File: config.mk
export PLATFORM = asap7
export DESIGN_NAME = clock_time_counter
export DESIGN_NICKNAME = d
export VERILOG_FILES = /design/src/rtl/clock_time_counter.sv
export SDC_FILE = /design/constraint.sdc
export NUM_CORES = 1
export LEC_CHECK = 0
export ABC_CLOCK_PERIOD_IN_PS = 270
export BUFFER_PORTS_ARGS = -buffer_cell BUFx2_ASAP7_75t_R
export CORE_MARGIN = 1.5
export CORE_UTILIZATION = 53
export CORNER = BC
export CTS_CLUSTER_SIZE = 14
export DETAILED_ROUTE_END_ITERATION = 7
export PLACE_DENSITY = 0.79
export SLEW_MARGIN = 0
export SYNTH_ARGS = -nofsm -noshare
export SYNTH_HDL_FRONTEND = slang
export SYNTH_SLANG_ARGS = --single-unit
File: constraint.sdc
# times in ps, capacitances in fF
create_clock -name clk_100Mhz -period 270 [get_ports clk_100Mhz]
set_clock_uncertainty 15 [all_clocks]
set_input_delay 27 -clock clk_100Mhz [delete_from_list [all_inputs] [get_ports clk_100Mhz]]
set_output_delay 27 -clock clk_100Mhz [all_outputs]
set_load 3 [all_outputs]
File: src/rtl/clock_time_counter.sv
// clock_time_counter: 12-hour time-of-day keeper for the seg7 display path.
// Divides the board clock to a 1 Hz tick and advances hh:mm:ss AM/PM.
// Two raw push-buttons (hours, minutes) are synchronised and debounced here,
// and each accepted press sets the time.
module clock_time_counter #(
    parameter int TICK_CYCLES     = 100_000_000,
    parameter int DEBOUNCE_CYCLES = 1_000_000
) (
    input  logic       clk_100Mhz,
    input  logic       reset,
    input  logic       btn_hrs,
    input  logic       btn_mins,
    output logic [2:0] hrs_tens,
    output logic [3:0] hrs_ones,
    output logic [2:0] mins_tens,
    output logic [3:0] mins_ones,
    output logic [5:0] secs,
    output logic       pm
);

    localparam int PW = (TICK_CYCLES > 1) ? $clog2(TICK_CYCLES) : 1;
    localparam int DW = (DEBOUNCE_CYCLES > 1) ? $clog2(DEBOUNCE_CYCLES) : 1;
    localparam logic [PW-1:0] PRESC_LAST = PW'(TICK_CYCLES - 1);
    localparam logic [DW-1:0] DB_LAST    = DW'(DEBOUNCE_CYCLES - 1);

    // Button index 0 is hours, index 1 is minutes.
    logic [1:0]    btn_raw;
    logic [1:0]    sync_a;
    logic [1:0]    sync_b;
    logic [1:0]    accepted;
    logic [1:0]    accepted_d;
    logic [1:0]    press;
    logic [DW-1:0] db_cnt [2];

    logic [PW-1:0] presc;
    logic          tick;
    logic          inc_hrs;
    logic          inc_mins;

    logic [2:0]    hrs_tens_n;
    logic [3:0]    hrs_ones_n;
    logic [2:0]    mins_tens_n;
    logic [3:0]    mins_ones_n;
    logic [5:0]    secs_n;
    logic          pm_n;
    logic          hrs_step;
    logic          mins_step;

    assign btn_raw  = {btn_mins, btn_hrs};
    assign press    = accepted & ~accepted_d;
    assign inc_hrs  = press[0];
    assign inc_mins = press[1];
    assign tick     = (presc == PRESC_LAST);

    // Prescaler: wraps every TICK_CYCLES clocks; a minute set restarts the second.
    always_ff @(posedge clk_100Mhz or posedge reset) begin
        if (reset) begin
            presc <= '0;
        end else if (inc_mins || tick) begin
            presc <= '0;
        end else begin
            presc <= presc + PW'(1);
        end
    end

    // Per-button 2-flop synchroniser, debouncer and rising-edge history.
    always_ff @(posedge clk_100Mhz or posedge reset) begin
        if (reset) begin
            sync_a     <= '0;
            sync_b     <= '0;
            accepted   <= '0;
            accepted_d <= '0;
            db_cnt[0]  <= '0;
            db_cnt[1]  <= '0;
        end else begin
            sync_a     <= btn_raw;
            sync_b     <= sync_a;
            accepted_d <= accepted;
            for (int i = 0; i < 2; i++) begin
                if (sync_b[i] != accepted[i]) begin
                    if (db_cnt[i] == DB_LAST) begin
                        accepted[i] <= sync_b[i];
                        db_cnt[i]   <= '0;
                    end else begin
                        db_cnt[i] <= db_cnt[i] + DW'(1);
                    end
                end else begin
                    db_cnt[i] <= '0;
                end
            end
        end
    end

    // Next time value: a press outranks the tick in the same cycle, and a
    // minute set never carries into hours.
    always_comb begin
        hrs_tens_n  = hrs_tens;
        hrs_ones_n  = hrs_ones;
        mins_tens_n = mins_tens;
        mins_ones_n = mins_ones;
        secs_n      = secs;
        pm_n        = pm;
        hrs_step    = 1'b0;
        mins_step   = 1'b0;

        if (inc_hrs || inc_mins) begin
            if (inc_mins) begin
                mins_step = 1'b1;
                secs_n    = '0;
            end
            if (inc_hrs) begin
                hrs_step = 1'b1;
            end
        end else if (tick) begin
            if (secs == 6'd59) begin
                secs_n    = '0;
                mins_step = 1'b1;
                if (mins_tens == 3'd5 && mins_ones == 4'd9) begin
                    hrs_step = 1'b1;
                end
            end else begin
                secs_n = secs + 6'd1;
            end
        end

        if (mins_step) begin
            if (mins_ones == 4'd9) begin
                mins_ones_n = 4'd0;
                mins_tens_n = (mins_tens == 3'd5) ? 3'd0 : mins_tens + 3'd1;
            end else begin
                mins_ones_n = mins_ones + 4'd1;
            end
        end

        if (hrs_step) begin
            if (hrs_tens == 3'd1 && hrs_ones == 4'd2) begin
                hrs_tens_n = 3'd0;
                hrs_ones_n = 4'd1;
            end else if (hrs_tens == 3'd0 && hrs_ones == 4'd9) begin
                hrs_tens_n = 3'd1;
                hrs_ones_n = 4'd0;
            end else begin
                hrs_ones_n = hrs_ones + 4'd1;
            end
            if (hrs_tens == 3'd1 && hrs_ones == 4'd1) begin
                pm_n = ~pm;
            end
        end
    end

    // Time registers; reset shows 12:00:00 AM.
    always_ff @(posedge clk_100Mhz or posedge reset) begin
        if (reset) begin
            hrs_tens  <= 3'd1;
            hrs_ones  <= 4'd2;
            mins_tens <= 3'd0;
            mins_ones <= 4'd0;
            secs      <= 6'd0;
            pm        <= 1'b0;
        end else begin
            hrs_tens  <= hrs_tens_n;
            hrs_ones  <= hrs_ones_n;
            mins_tens <= mins_tens_n;
            mins_ones <= mins_ones_n;
            secs      <= secs_n;
            pm        <= pm_n;
        end
    end

endmodule

Word-level counts from Yosys, hierarchy flattened
Index checks and enable logic that the tools add are counted.
- muxes and demuxes: 24
- add/sub/neg operators: 7
- equality and inequality tests: 13
- bitwise gates (word level): 3
- reduce and logical (&&, ||, !) cells: 15
- operators by type and width (kind ; number):
    two-way mux 20 bit ; 4
    adder 20 x 1 -> 20 bit (second input constant) ; 2
    == test 20 bit (second input constant) ; 2
    adder 27 x 1 -> 27 bit (second input constant) ; 1
    == test 27 bit (second input constant) ; 1
    two-way mux 27 bit ; 1
    two-way mux 6 bit ; 4
    two-way mux 4 bit ; 3
    AND reduction 2 bit ; 6
    two-way mux 1 bit ; 9
    two-way mux 3 bit ; 3
    adder 4 x 1 -> 4 bit (second input constant) ; 2
    == test 4 bit (second input constant) ; 2
    adder 6 x 1 -> 6 bit (second input constant) ; 1
    == test 6 bit (second input constant) ; 1
    == test 4 x 1 -> 1 bit (second input constant) ; 1
    == test 4 x 2 -> 1 bit (second input constant) ; 1
    logical AND 1 bit ; 4
    nonzero test 2 bit ; 2
    adder 3 x 1 -> 3 bit (second input constant) ; 1
    == test 3 x 1 -> 1 bit (second input constant) ; 1
    == test 3 bit (second input constant) ; 1
    zero test 3 bit ; 1
    bitwise AND 2 bit ; 1
    5 further kinds ; 7
- logic and storage cells: 76
- register bits after elaboration: 96
- output and inout port bits: 21

Longest topological paths before layout
Gate-level depths: netlist (run 1).
- word-level depth: 7
- depth in mapped cells: 8
- depth with buffers taken out: 6

Worst setup path after synthesis (run 1)
OpenSTA, ideal clock, no wires.
- path type: register to register
- start point: reg presc[0]
- end point: reg pm
- data required time: 239.6 ps
- arrival time: 255.7 ps
- slack: -16.1 ps
- library setup time: 15.4 ps
- period minus slack after synthesis: 286.1 ps
- cell stages (with the launch flop): 9
- cells stage by stage: DFFASRHQNx1 -> OR5x1 -> BUFx3 -> OR4x2 -> OR5x1 -> OA21x2 -> BUFx6f -> OR4x2 -> XNOR2x1
- cells in the longest elaborated chain, start to end: 4
- ends and longest elaborated chain (element ; line ; source):
    from (decl) ; 35 ; logic [PW-1:0] presc;
    from (signal assigned) ; 62 ; presc <= presc + PW'(1);
    == test 27 bit ; 53 ; assign tick = (presc == PRESC_LAST);
    two-way mux 1 bit ; 114 ; end else if (tick) begin
    two-way mux 1 bit ; 106 ; if (inc_hrs || inc_mins) begin
    AND reduction 2 bit (no source line) ; -- ;
    to (signal assigned) ; 166 ; pm <= pm_n;
    to (decl) ; 18 ; output logic pm
No other way between the ends.
A chain may end at the register's enable or synchronous reset.

Worst setup path in the final report (run 1)
- start point: reg presc[4]
- end point: reg pm
The elaborated chain is that of the path after synthesis.

==> results by group, run 1 <==
Synth
  – Synth area leaders: DFFASRHQNx1 52%, AND3x1 7.8%, NAND2x1 5.7%, OR3x1 3.8%, XOR2x2 3.5%
  – Compound-cell area share of the yosys netlist: 7.69%
  – Top cell type's share of synthesized area: about 52%
  – Yosys top cell by area: DFFASRHQNx1
  – Seq cells post-synth: between 90 and 100
  – Area share of and/or/nand/nor cells after synthesis: 30.5%
  – Main combinational cell family by area after synthesis: simple AND/OR/NAND/NOR gates
  – Seq/Total Area, Yosys: 51.9%
  – Gate Count Post-Synth: between 400 and 500
  – Synthesis warning total: 1
  – Count leader, synth: DFFASRHQNx1
  – Top post-synthesis cells by count: 94 x DFFASRHQNx1, 61 x AND3x1, 45 x NAND2x1, 40 x INVx1, 30 x OR3x1
  – Mapped cell area: 68.7 um^2
  – Synth cell types: 35
  – Post-synthesis xor/xnor area fraction: around 5.6%
  – Adder-cell area share of the yosys netlist: 0%
  – Primary FF master, synth: DFFASRHQNx1
  – Synth async-reset ratio: between 90% and 100%
  – Syn_area_per_cell: between 0.15 and 0.2 um^2

Clock network
  – Clock root buffer: BUFx4
  – H-tree depth: 3
  – Resized cells post-CTS: 0
  – Reg clk slew, reported paths: 19 ps
  – CTS sink cnt: 94
  – Clock tree buffer depth: 2
  – CTS tree: done
  – Worst-Skew Late Latency: 48 ps
  – CTS Buf Count: 9

Critical path
  – Highest-delay cell along the critical path: DFFASRHQNx1
  – Arrival time at the worst endpoint: about 280 ps
  – CP Max Fanout: 8
  – Bufs and invs on worst path: 0
  – Worst Setup End Kind: register
  – WS Path Type: reg -> reg
  – Worst stage delay on the critical path: roughly 46 ps
  – Crit-path cells: OR5x1 > OR4x2 > OR5x1 > OA21x2 > OR4x2 > XNOR2x1
  – Crit path required time: 290 ps
  – Startpoint Class: register
  – Crit-path leading delay family: simple AND/OR/NAND/NOR gates

Floorplanning
  – Die Wd: around 14 um
  – Die area: between 200 and 250 um^2
  – Die H: approximately 14 um
  – Core Footprint: 126 um^2
  – IO Count: 25
  – Row count: between 40 and 50
  – Initial Utilization: a little over half

Drt
  – Antenna-violating nets left: 0
  – DRC viols: 0
  – DR iter-0 viols: 169
  – M3 WL: between 500 and 600 um
  – DRT M2 WL: ~450 um
  – Via count: approximately 4.6k
  – DR pass1 iterations: 4
  – M4 routed WL: around 75 um
  – Vias per cell: a little under 7
  – Post-Route WL: 1140 um
  – DR WL/cell: between 1.5 and 2 um

Power
  – Total leakage power: approximately 40 nW
  – Pwr Total: ~0.00066 W
  – VDD IR max: approximately 2.8 mV
  – Pwr/cell area: a little over 8000 nW/um^2

GRT
  – Total track usage: between 6 and 7%
  – First-pass GRT wire length: around 1900 um
  – Vias in the first global route: 4,307
  – Total grt overflow: 0
  – Largest net degree at the start of global routing: 40

STA
  – Max Clk Rate: approximately 3.8 GHz
  – Sum Neg Setup Slack: 0 ps
  – Tcrit/Tclk final: between 90 and 100%
  – Final Slew Violations: 0
  – Worst-margin pin slew: 81.7 ps
  – Rel. slew slack: 74.5%
  – Post-route minimum period: 262 ps
  – Final hold vios: 0
  – Unrepaired setup endpoints after global routing: no
  – Final setup viols: 0

Job
  – Maxcap violations: 0

Cells and area
  – Area delta synth->final: 18.0%
  – Final net count: around 610
  – Non-Filler Instances: ~690
  – Final core utilization: around 65%
  – # diodes: 0
  – Layout cell share with drive strength beyond 1: 26.0%

Placed design
  – GPL Wtd Cong: 0.545
  – Post-DP HPWL: 846 um
  – Port Buffers: 22
  – Inst Count DP: approximately 660

Hold path
  – Hold Path Class: in -> async

Status
  – Status: finished, final reports clean
-- power breakdown --
| group | internal [W] | switching [W] | total, W |
|---|---|---|---|
| clock network | 0.000152 | 0.000161 | 0.000313 |
| registers | 0.000301 | 0.00000248 | 0.000303 |
| logic | 0.0000136 | 0.0000328 | 0.0000465 |
-- through the flow --
step	setup slack [ps]	hold slack, ps	area (um^2)
final	8.02	2.70	81.0
after global routing	3.40	2.03	81.0
after CTS	9.31	1.52	81.0
after detailed placement	13.1	13.2	78.6
after global placement	13.8	13.2	78.6
after floorplan	-13.1	2.03	72.8
-- worst min-delay path, cell delays in order --
cell and delay [ps]:
BUFx2 10, BUFx2 12, BUFx2 13, INVx2 29
-- registers in the layout, indices dropped and copies added (netlist names) --
| name | cells |
|---|---|
| presc | 27 |
| mins_ones | 4 |
| secs | 6 |
| sync_b | 2 |
| sync_a | 2 |
| hrs_ones | 4 |
| hrs_tens | 1 |
| accepted_d | 2 |
| mins_tens | 3 |
| pm | 1 |
| accepted | 2 |
| db_cnt | 40 |
-- repair_timing --
item	in CTS	in global routing
setup buffers	0	0
hold endpoints to repair	24	0
hold buffers	10	0
endpoints found under the setup margin	0	0
-- worst paths after layout --
path | startpoint | to | slack (ps) | depth (start not counted)
worst max-delay path | presc[4]$_DFF_PP0_ | pm$_DFFE_PP0P_ | 8 | 6
worst min-delay path | reset | db_cnt[31]$_DFF_PP0_ | 3 | 4
worst max register to register | presc[4]$_DFF_PP0_ | pm$_DFFE_PP0P_ | 8 | 6
worst min register to register | sync_a[0]$_DFF_PP0_ | sync_b[0]$_DFF_PP0_ | 15 | 1
max in group asynchronous | reset | hrs_tens[0]$_DFFE_PP1P_ | 159 | 5
min in group clk_100Mhz | btn_mins | sync_a[1]$_DFF_PP0_ | 9 | 5
-- layer usage --
layer  vias up  share of wire (%)  global-route usage [%]
M4          32                6.6                    1.68
M5           2                2.2                    2.15
M3         227                 52                    14.1
M1        1745                  -                       -
M6           0                  0                       0
M2        2641                 39                    15.8
M7           -                  0                       0
-- final cells by class --
cell class,instances,area (um^2)
Fill cell,622,44.5
Sequential cell,94,35.6
Multi-Input combinational cell,296,30.1
Timing Repair Buffer,64,5.25
Tie cell,96,4.20
Tap cell,82,2.39
Inverter,40,1.76
Clock buffer,15,1.72
-- layout by cell type (no fill, tap or decap), types with 7 or more instances in the layout --
cell / count
OR2x2: 15
INVx1: 39
BUFx3: 30
DFFASRHQNx1: 94
AND4x1: 7
AND2x2: 18
XOR2x2: 15
NOR2x1: 8
BUFx4: 9
OA21x2: 11
OR5x1: 12
OAI21x1: 15
AOI21x1: 8
OR3x1: 30
OR4x1: 18
XNOR2x2: 7
TIEHIx1: 94
BUFx2: 35
NAND2x1: 45
AND3x1: 61
-- cell families (layout without fill, tap and decap cells) --
| group | Yosys count | count (layout) |
|---|---|---|
| DFF | 94 | 94 |
| other | 2 | 96 |
| buffers and inverters | 54 | 119 |
| xor gates and xnor gates | 24 | 24 |
| AOI/OAI and AO/OA | 46 | 46 |
| and+or+nand+nor | 226 | 226 |
Note: power is estimated with default switching activity, not from simulation.
==> run 2, diff against run 1 <==
--- a/config.mk
+++ b/config.mk
@@ -6,13 +6,13 @@
 export NUM_CORES = 1
 export LEC_CHECK = 0
 export ABC_CLOCK_PERIOD_IN_PS = 270
-export BUFFER_PORTS_ARGS = -buffer_cell BUFx2_ASAP7_75t_R
 export CORE_MARGIN = 1.5
 export CORE_UTILIZATION = 53
 export CORNER = BC
 export CTS_CLUSTER_SIZE = 14
 export DETAILED_ROUTE_END_ITERATION = 7
-export PLACE_DENSITY = 0.79
+export DONT_BUFFER_PORTS = 1
+export PLACE_DENSITY = 0.77
 export SLEW_MARGIN = 0
 export SYNTH_ARGS = -nofsm -noshare
 export SYNTH_HDL_FRONTEND = slang
==> results by group, run 2 (synthesis results as in run 1) <==
Power
  – VDD IR max: 3.61 mV (+30%)
  – Pwr/cell area: 8270 nW/um^2 (+1.1%)
  – Comb power frac: 7.0% (about the same)
  – Reg power frac: 45.8% (about the same)
  – Psw: 0.000244 W (+24%)
  – Power Internal: 0.000418 W (-10%)
  – Switching Share: 36.9% (+7.3 points)
  – Total leakage power: 37.8 nW (-4.5%)
  – Clock network power share: 47.2% (about the same)

Critical path
  – Crit path required time: 292 ps (+2 ps)
  – Highest-delay cell along the critical path: DFFASRHQNx1
  – CP Max Fanout: 5 (-3)
  – Startpoint Class: register
  – CP startpoint: presc[0]$_DFF_PP0_
  – Arrival time at the worst endpoint: 285 ps (+3 ps)
  – Worst r2r src: presc[0]$_DFF_PP0_
  – Worst Setup End Kind: register
  – Crit-path cells: OR5x1 > BUFx3 > OR3x1 > OR5x1 > OR3x1 > XNOR2x2 > AND2x2
  – Worst stage delay on the critical path: 46 ps (about the same)
  – WS Path Type: reg -> reg

Clock network
  – CTS sink cnt: 94 (unchanged)
  – H-tree depth: 3 (unchanged)
  – CTS Buf Count: 9 (unchanged)
  – Clock root buffer: BUFx4
  – Worst-Skew Late Latency: 51 ps (+3 ps)
  – Reg clk slew, reported paths: 24 ps (+5 ps)
  – Clock tree buffer depth: 2 (unchanged)
  – CTS tree: done

GRT
  – First-pass GRT wire length: 1900 um (-2.2%)
  – Vias in the first global route: 4,123 (-4.3%)
  – Total grt overflow: 0 (unchanged)
  – Total track usage: 6.81% (-0.063 points)
  – Largest net degree at the start of global routing: 76 (+90%)

Floorplanning
  – Die area: 207 um^2 (unchanged)
  – IO Count: 25 (unchanged)
  – Die H: 14.4 um (unchanged)
  – Row count: 41 (unchanged)
  – Core Footprint: 126 um^2 (unchanged)
  – Initial Utilization: 54.7% (unchanged)
  – Die Wd: 14.4 um (unchanged)

STA
  – Sum Neg Setup Slack: 0 ps (unchanged)
  – Post-route minimum period: 263 ps (+0.917 ps)
  – Tcrit/Tclk final: 97.4% (+0.34 points)
  – Final Slew Violations: 0 (unchanged)
  – Worst-margin pin slew: 152 ps (+70.7 ps)
  – Max Clk Rate: 3.80 GHz (-0.35%)
  – Rel. slew slack: 52.4% (-22 points)
  – Unrepaired setup endpoints after global routing: no
  – Final setup viols: 0 (unchanged)
  – Final hold vios: 0 (unchanged)

Drt
  – DR iter-0 viols: 163 (-3.6%)
  – Vias per cell: 6.88 (+1.6%)
  – DR pass1 iterations: 3 (-1)
  – Via count: 4,586 (-1.3%)
  – Post-Route WL: 1140 um (+0.18%)
  – DRC viols: 0 (unchanged)
  – DR WL/cell: 1.70 um (+3.2%)
  – Antenna-violating nets left: 0 (unchanged)

Cells and area
  – # diodes: 0 (unchanged)
  – Layout cell share with drive strength beyond 1: 23.4% (-2.5 points)
  – Design area: 80.0 um^2 (-1.2%)
  – Biggest register: db_cnt
  – Largest registers: db_cnt x40, presc x27, secs x6
  – Most frequent cells in the layout: 94 x DFFASRHQNx1, 94 x TIEHIx1, 61 x AND3x1, 45 x NAND2x1, 39 x INVx1
  – Largest register FFs: 40 (unchanged)
  – Fillers: 647 (+4.0%)
  – Area delta synth->final: 16.5%
  – Final net count: 584 (-3.5%)

Placed design
  – GPL Wtd Cong: 0.520 (-4.7%)
  – Dpl cell area: 76.7 um^2 (-2.4%)
  – Port Buffers: 0 (-100%)
  – Post-DP HPWL: 822 um (-2.8%)

Job
  – Maxcap violations: 0 (unchanged)

Hold path
  – Hold Path Class: in -> async

Status
  – Status: finished, final reports clean
[run 2: cell count changes in the layout (fill, tap and decap cells not counted)]
cell	before	now
BUFx12	1	0
BUFx3	30	27
CKINVDCx5p33	0	3
INVx5	0	4
BUFx2	35	14
BUFx8	2	0
[run 2: path summary, 6_finish.rpt]
check	endpoint	slack, ps	cells past startpoint
max	presc[26]$_DFF_PP0_	7	7
min	db_cnt[14]$_DFF_PP0_	1	5
max reg2reg	presc[26]$_DFF_PP0_	7	7
min reg2reg	sync_b[0]$_DFF_PP0_	15	1
max in group asynchronous	presc[15]$_DFF_PP0_	183	5
min in group clk_100Mhz	sync_a[1]$_DFF_PP0_	6	5
[run 2: metal layers]
| metal | global-route usage, % | wire length [um] |
|---|---|---|
| M3 | 13.7 | 585 |
| M2 | 16.0 | 435 |
| M6 | 0 | 0 |
| M4 | 1.70 | 86 |
| M7 | 0 | 0 |
| M5 | 2.07 | 30 |
[run 2: repair_timing]
| item | CTS | global route |
|---|---|---|
| setup buffers | 0 | 0 |
| hold buffers | 13 | 1 |
| setup endpoints to repair | 0 | 1 |
| resized for setup | 0 | 0 |
| hold endpoints to repair | 21 | 6 |
[run 2: cell type report]
type                    count  area (um^2)  share of cell area (%)
tie cells                  96         4.20                    5.25
multi-input cells         296         30.1                    37.6
inverters                  40         1.76                    2.20
clock buffers               9        0.919                    1.15
flip-flops and latches     94         35.6                    44.5
clock inverters             7         1.37                    1.71
well taps                  82         2.39                    2.99
repair buffers             43         3.67                    4.59
[run 2: power groups by stage]
stage	clock [W]	combinational (W)	sequential [W]
final	0.000312	0.0000463	0.000303
after global routing	0.000332	0.0000497	0.000303
after CTS	0.000315	0.0000456	0.000303
after detailed placement	0	0.0000413	0.000313
after global placement	0	0.0000410	0.000313
after floorplan	0	0.0000337	0.000314
[run 2: per-stage QoR]
step | worst slack (ps) | util (%) | instances | total power (W) | hold slack, ps
6_report | 7.10 | 63.7 | 667 | 0.000661 | 1.37
5_1_grt | 1.51 | 63.7 | 667 | 0.000685 | 1.58
4_1_cts | 6.22 | 63.7 | 666 | 0.000663 | 1.25
3_5_place_dp | 11.2 | 61.1 | 637 | 0.000354 | 2.09
3_3_place_gp | 14.1 | 61.1 | 637 | 0.000354 | 2.09
2_1_floorplan | -13.1 | - | 540 | 0.000348 | 2.03
[run 2: worst max-delay path: cells and delay by family (launching register included)]
family / cells / cell delay (ps)
flip-flops: 1 / 46
XOR/XNOR: 1 / 22
AND/OR/NAND/NOR: 5 / 144
buffers and inverters: 1 / 20
==> run 3, diff against run 2 <==
--- a/config.mk
+++ b/config.mk
@@ -7,13 +7,13 @@
 export LEC_CHECK = 0
 export ABC_CLOCK_PERIOD_IN_PS = 270
 export CORE_MARGIN = 1.5
-export CORE_UTILIZATION = 53
+export CORE_UTILIZATION = 45
 export CORNER = BC
 export CTS_CLUSTER_SIZE = 14
 export DETAILED_ROUTE_END_ITERATION = 7
 export DONT_BUFFER_PORTS = 1
-export PLACE_DENSITY = 0.77
-export SLEW_MARGIN = 0
+export PLACE_DENSITY = 0.68
+export SLEW_MARGIN = 40
 export SYNTH_ARGS = -nofsm -noshare
 export SYNTH_HDL_FRONTEND = slang
 export SYNTH_SLANG_ARGS = --single-unit
==> results by group, run 3 (synthesis results as in run 1) <==
Cells and area
  – Largest register FFs: 40 (unchanged)
  – Final core utilization: 53.6% (-10 points)
  – Largest registers: db_cnt x40, presc x27, secs x6
  – Most frequent cells in the layout: 94 x DFFASRHQNx1, 94 x TIEHIx1, 61 x AND3x1, 45 x NAND2x1, 39 x INVx1
  – Register area: 35.6 um^2 (unchanged)
  – Biggest register: db_cnt
  – Area occupied by multi-input gates: 30.1 um^2 (unchanged)
  – Final net count: 590 (+1.0%)
  – Fillers: 755 (+17%)
  – Area delta synth->final: 16.9%
  – Layout cell share with drive strength beyond 1: 24.2% (+0.78 points)
  – # diodes: 0 (unchanged)

Critical path
  – Startpoint Class: register
  – CP Max Fanout: 5 (unchanged)
  – Crit path required time: 290 ps (-2 ps)
  – R2R Setup Slk: 9 ps (about the same)
  – Worst Setup End Kind: register
  – Bufs and invs on worst path: 1 (unchanged)
  – Crit-path cells: OR5x1 > BUFx3 > OR3x1 > OR5x1 > OR3x1 > XNOR2x2 > AND2x2
  – Highest-delay cell along the critical path: DFFASRHQNx1
  – WS Path Type: reg -> reg
  – Worst stage delay on the critical path: 46 ps (about the same)
  – Crit-path leading delay family: simple AND/OR/NAND/NOR gates
  – Arrival time at the worst endpoint: 281 ps (-3 ps)

Power
  – Pwr/cell area: 8460 nW/um^2 (+2.4%)
  – Total leakage power: 38.5 nW (+1.8%)
  – VDD IR max: 3.06 mV (-15%)
  – Pwr Total: 0.000679 W (+2.7%)

Status
  – Status: finished, final reports clean

Floorplanning
  – Die H: 15.4 um (+6.7%)
  – IO Count: 25 (unchanged)
  – Die Wd: 15.4 um (+6.7%)
  – Initial Utilization: 45.9% (-8.8 points)
  – Die area: 236 um^2 (+14%)
  – Core Footprint: 150 um^2 (+19%)
  – Row count: 45 (+9.8%)

Placed design
  – Port Buffers: 0 (unchanged)
  – Post-DP HPWL: 832 um (+1.2%)
  – GPL Wtd Cong: 0.550 (+5.9%)

Drt
  – Post-Route WL: 1170 um (+2.8%)
  – DR pass1 iterations: 4 (+1)
  – Vias per cell: 6.68 (-2.8%)
  – DR iter-0 viols: 157 (-3.7%)
  – DRC viols: 0 (unchanged)
  – Antenna-violating nets left: 0 (unchanged)
  – Via count: 4,550 (-0.78%)
  – DR WL/cell: 1.72 um (+0.70%)

Clock network
  – Worst-Skew Late Latency: 49 ps (-2 ps)
  – H-tree depth: 3 (unchanged)
  – Clock tree buffer depth: 2 (unchanged)
  – CTS Buf Count: 9 (unchanged)
  – Resized cells post-CTS: 0 (unchanged)
  – Reg clk slew, reported paths: 21 ps (-3 ps)
  – CTS tree: done
  – Clock root buffer: BUFx4
  – CTS sink cnt: 94 (unchanged)

Hold path
  – Hold Path Class: in -> async

STA
  – Post-route minimum period: 261 ps (-1.41 ps)
  – Rel. slew slack: 66.5% (+14 points)
  – Unrepaired setup endpoints after global routing: no
  – Final setup viols: 0 (unchanged)
  – Final hold vios: 0 (unchanged)
  – Final Slew Violations: 0 (unchanged)
  – Max Clk Rate: 3.82 GHz (+0.54%)
  – Tcrit/Tclk final: 96.8% (-0.52 points)
  – Worst-margin pin slew: 107 ps (-45.4 ps)

GRT
  – Total track usage: 6.38% (-0.43 points)
  – Largest net degree at the start of global routing: 74 (-2.6%)
  – First-pass GRT wire length: 1960 um (+3.0%)
  – Total grt overflow: 0 (unchanged)
  – Vias in the first global route: 4,294 (+4.1%)

Job
  – Maxcap violations: 0 (unchanged)
[run 3: routing by layer]
metal / global-route usage [%] / wire, um / vias to the layer above
M1: - / - / 1716
M3: 12.5 / 570 / 197
M2: 15.1 / 481 / 2609
M6: 0 / 0 / 0
M7: 0 / 0 / -
M4: 1.59 / 86 / 28
M5: 2.08 / 29 / 0
[run 3: stage by stage]
| stage | cells | instance area [um^2] | setup TNS [ps] | hold slack, ps | setup slack (ps) |
|---|---|---|---|---|---|
| CTS | 681 | 80.2 | 0 | 4.73 | 9.76 |
| finish | 681 | 80.2 | 0 | 7.91 | 8.51 |
| global placement | 650 | 77.3 | 0 | 2.10 | 15.4 |
| floorplan | 540 | 72.8 | -42.6 | 2.03 | -13.1 |
| detailed placement | 650 | 77.3 | 0 | 2.10 | 15.4 |
| global route | 681 | 80.2 | 0 | 5.29 | 3.16 |
[run 3: repair_timing]
action,4_1_cts,5_1_grt
setup endpoints to repair,0,0
hold buffers,15,0
hold endpoints to repair,96,0
setup buffers,0,0
[run 3: report_power, final]
part | internal, W | switching, W | leakage [nW]
sequential | 0.000300 | 0.00000243 | 9.56
combinational | 0.0000141 | 0.0000334 | 27.5
clock | 0.000147 | 0.000181 | 1.46
[run 3: worst paths after layout]
check	cells after the start	from	to
max	7	presc[4]$_DFF_PP0_	presc[26]$_DFF_PP0_
min	6	reset	hrs_ones[1]$_DFFE_PP1P_
max reg2reg	7	presc[4]$_DFF_PP0_	presc[26]$_DFF_PP0_
min reg2reg	1	sync_a[0]$_DFF_PP0_	sync_b[0]$_DFF_PP0_
max in group asynchronous	7	reset	pm$_DFFE_PP0P_
min in group clk_100Mhz	5	btn_mins	sync_a[1]$_DFF_PP0_
[run 3: worst register-to-register path: stages (launching register included)]
cell and delay [ps]:
DFFASRHQNx1 46, OR5x1 40, BUFx3 20, OR3x1 26, OR5x1 40, OR3x1 26, XNOR2x2 22, AND2x2 14
[run 3: layout make-up]
| class | instances | share of cell area, % |
|---|---|---|
| clock inverters | 3 | 0.363 |
| multi-input cells | 296 | 37.5 |
| flip-flops and latches | 94 | 44.4 |
| repair buffers | 49 | 5.14 |
| inverters | 40 | 2.20 |
| tie cells | 96 | 5.23 |
| clock buffers | 13 | 1.91 |
| well taps | 90 | 3.27 |
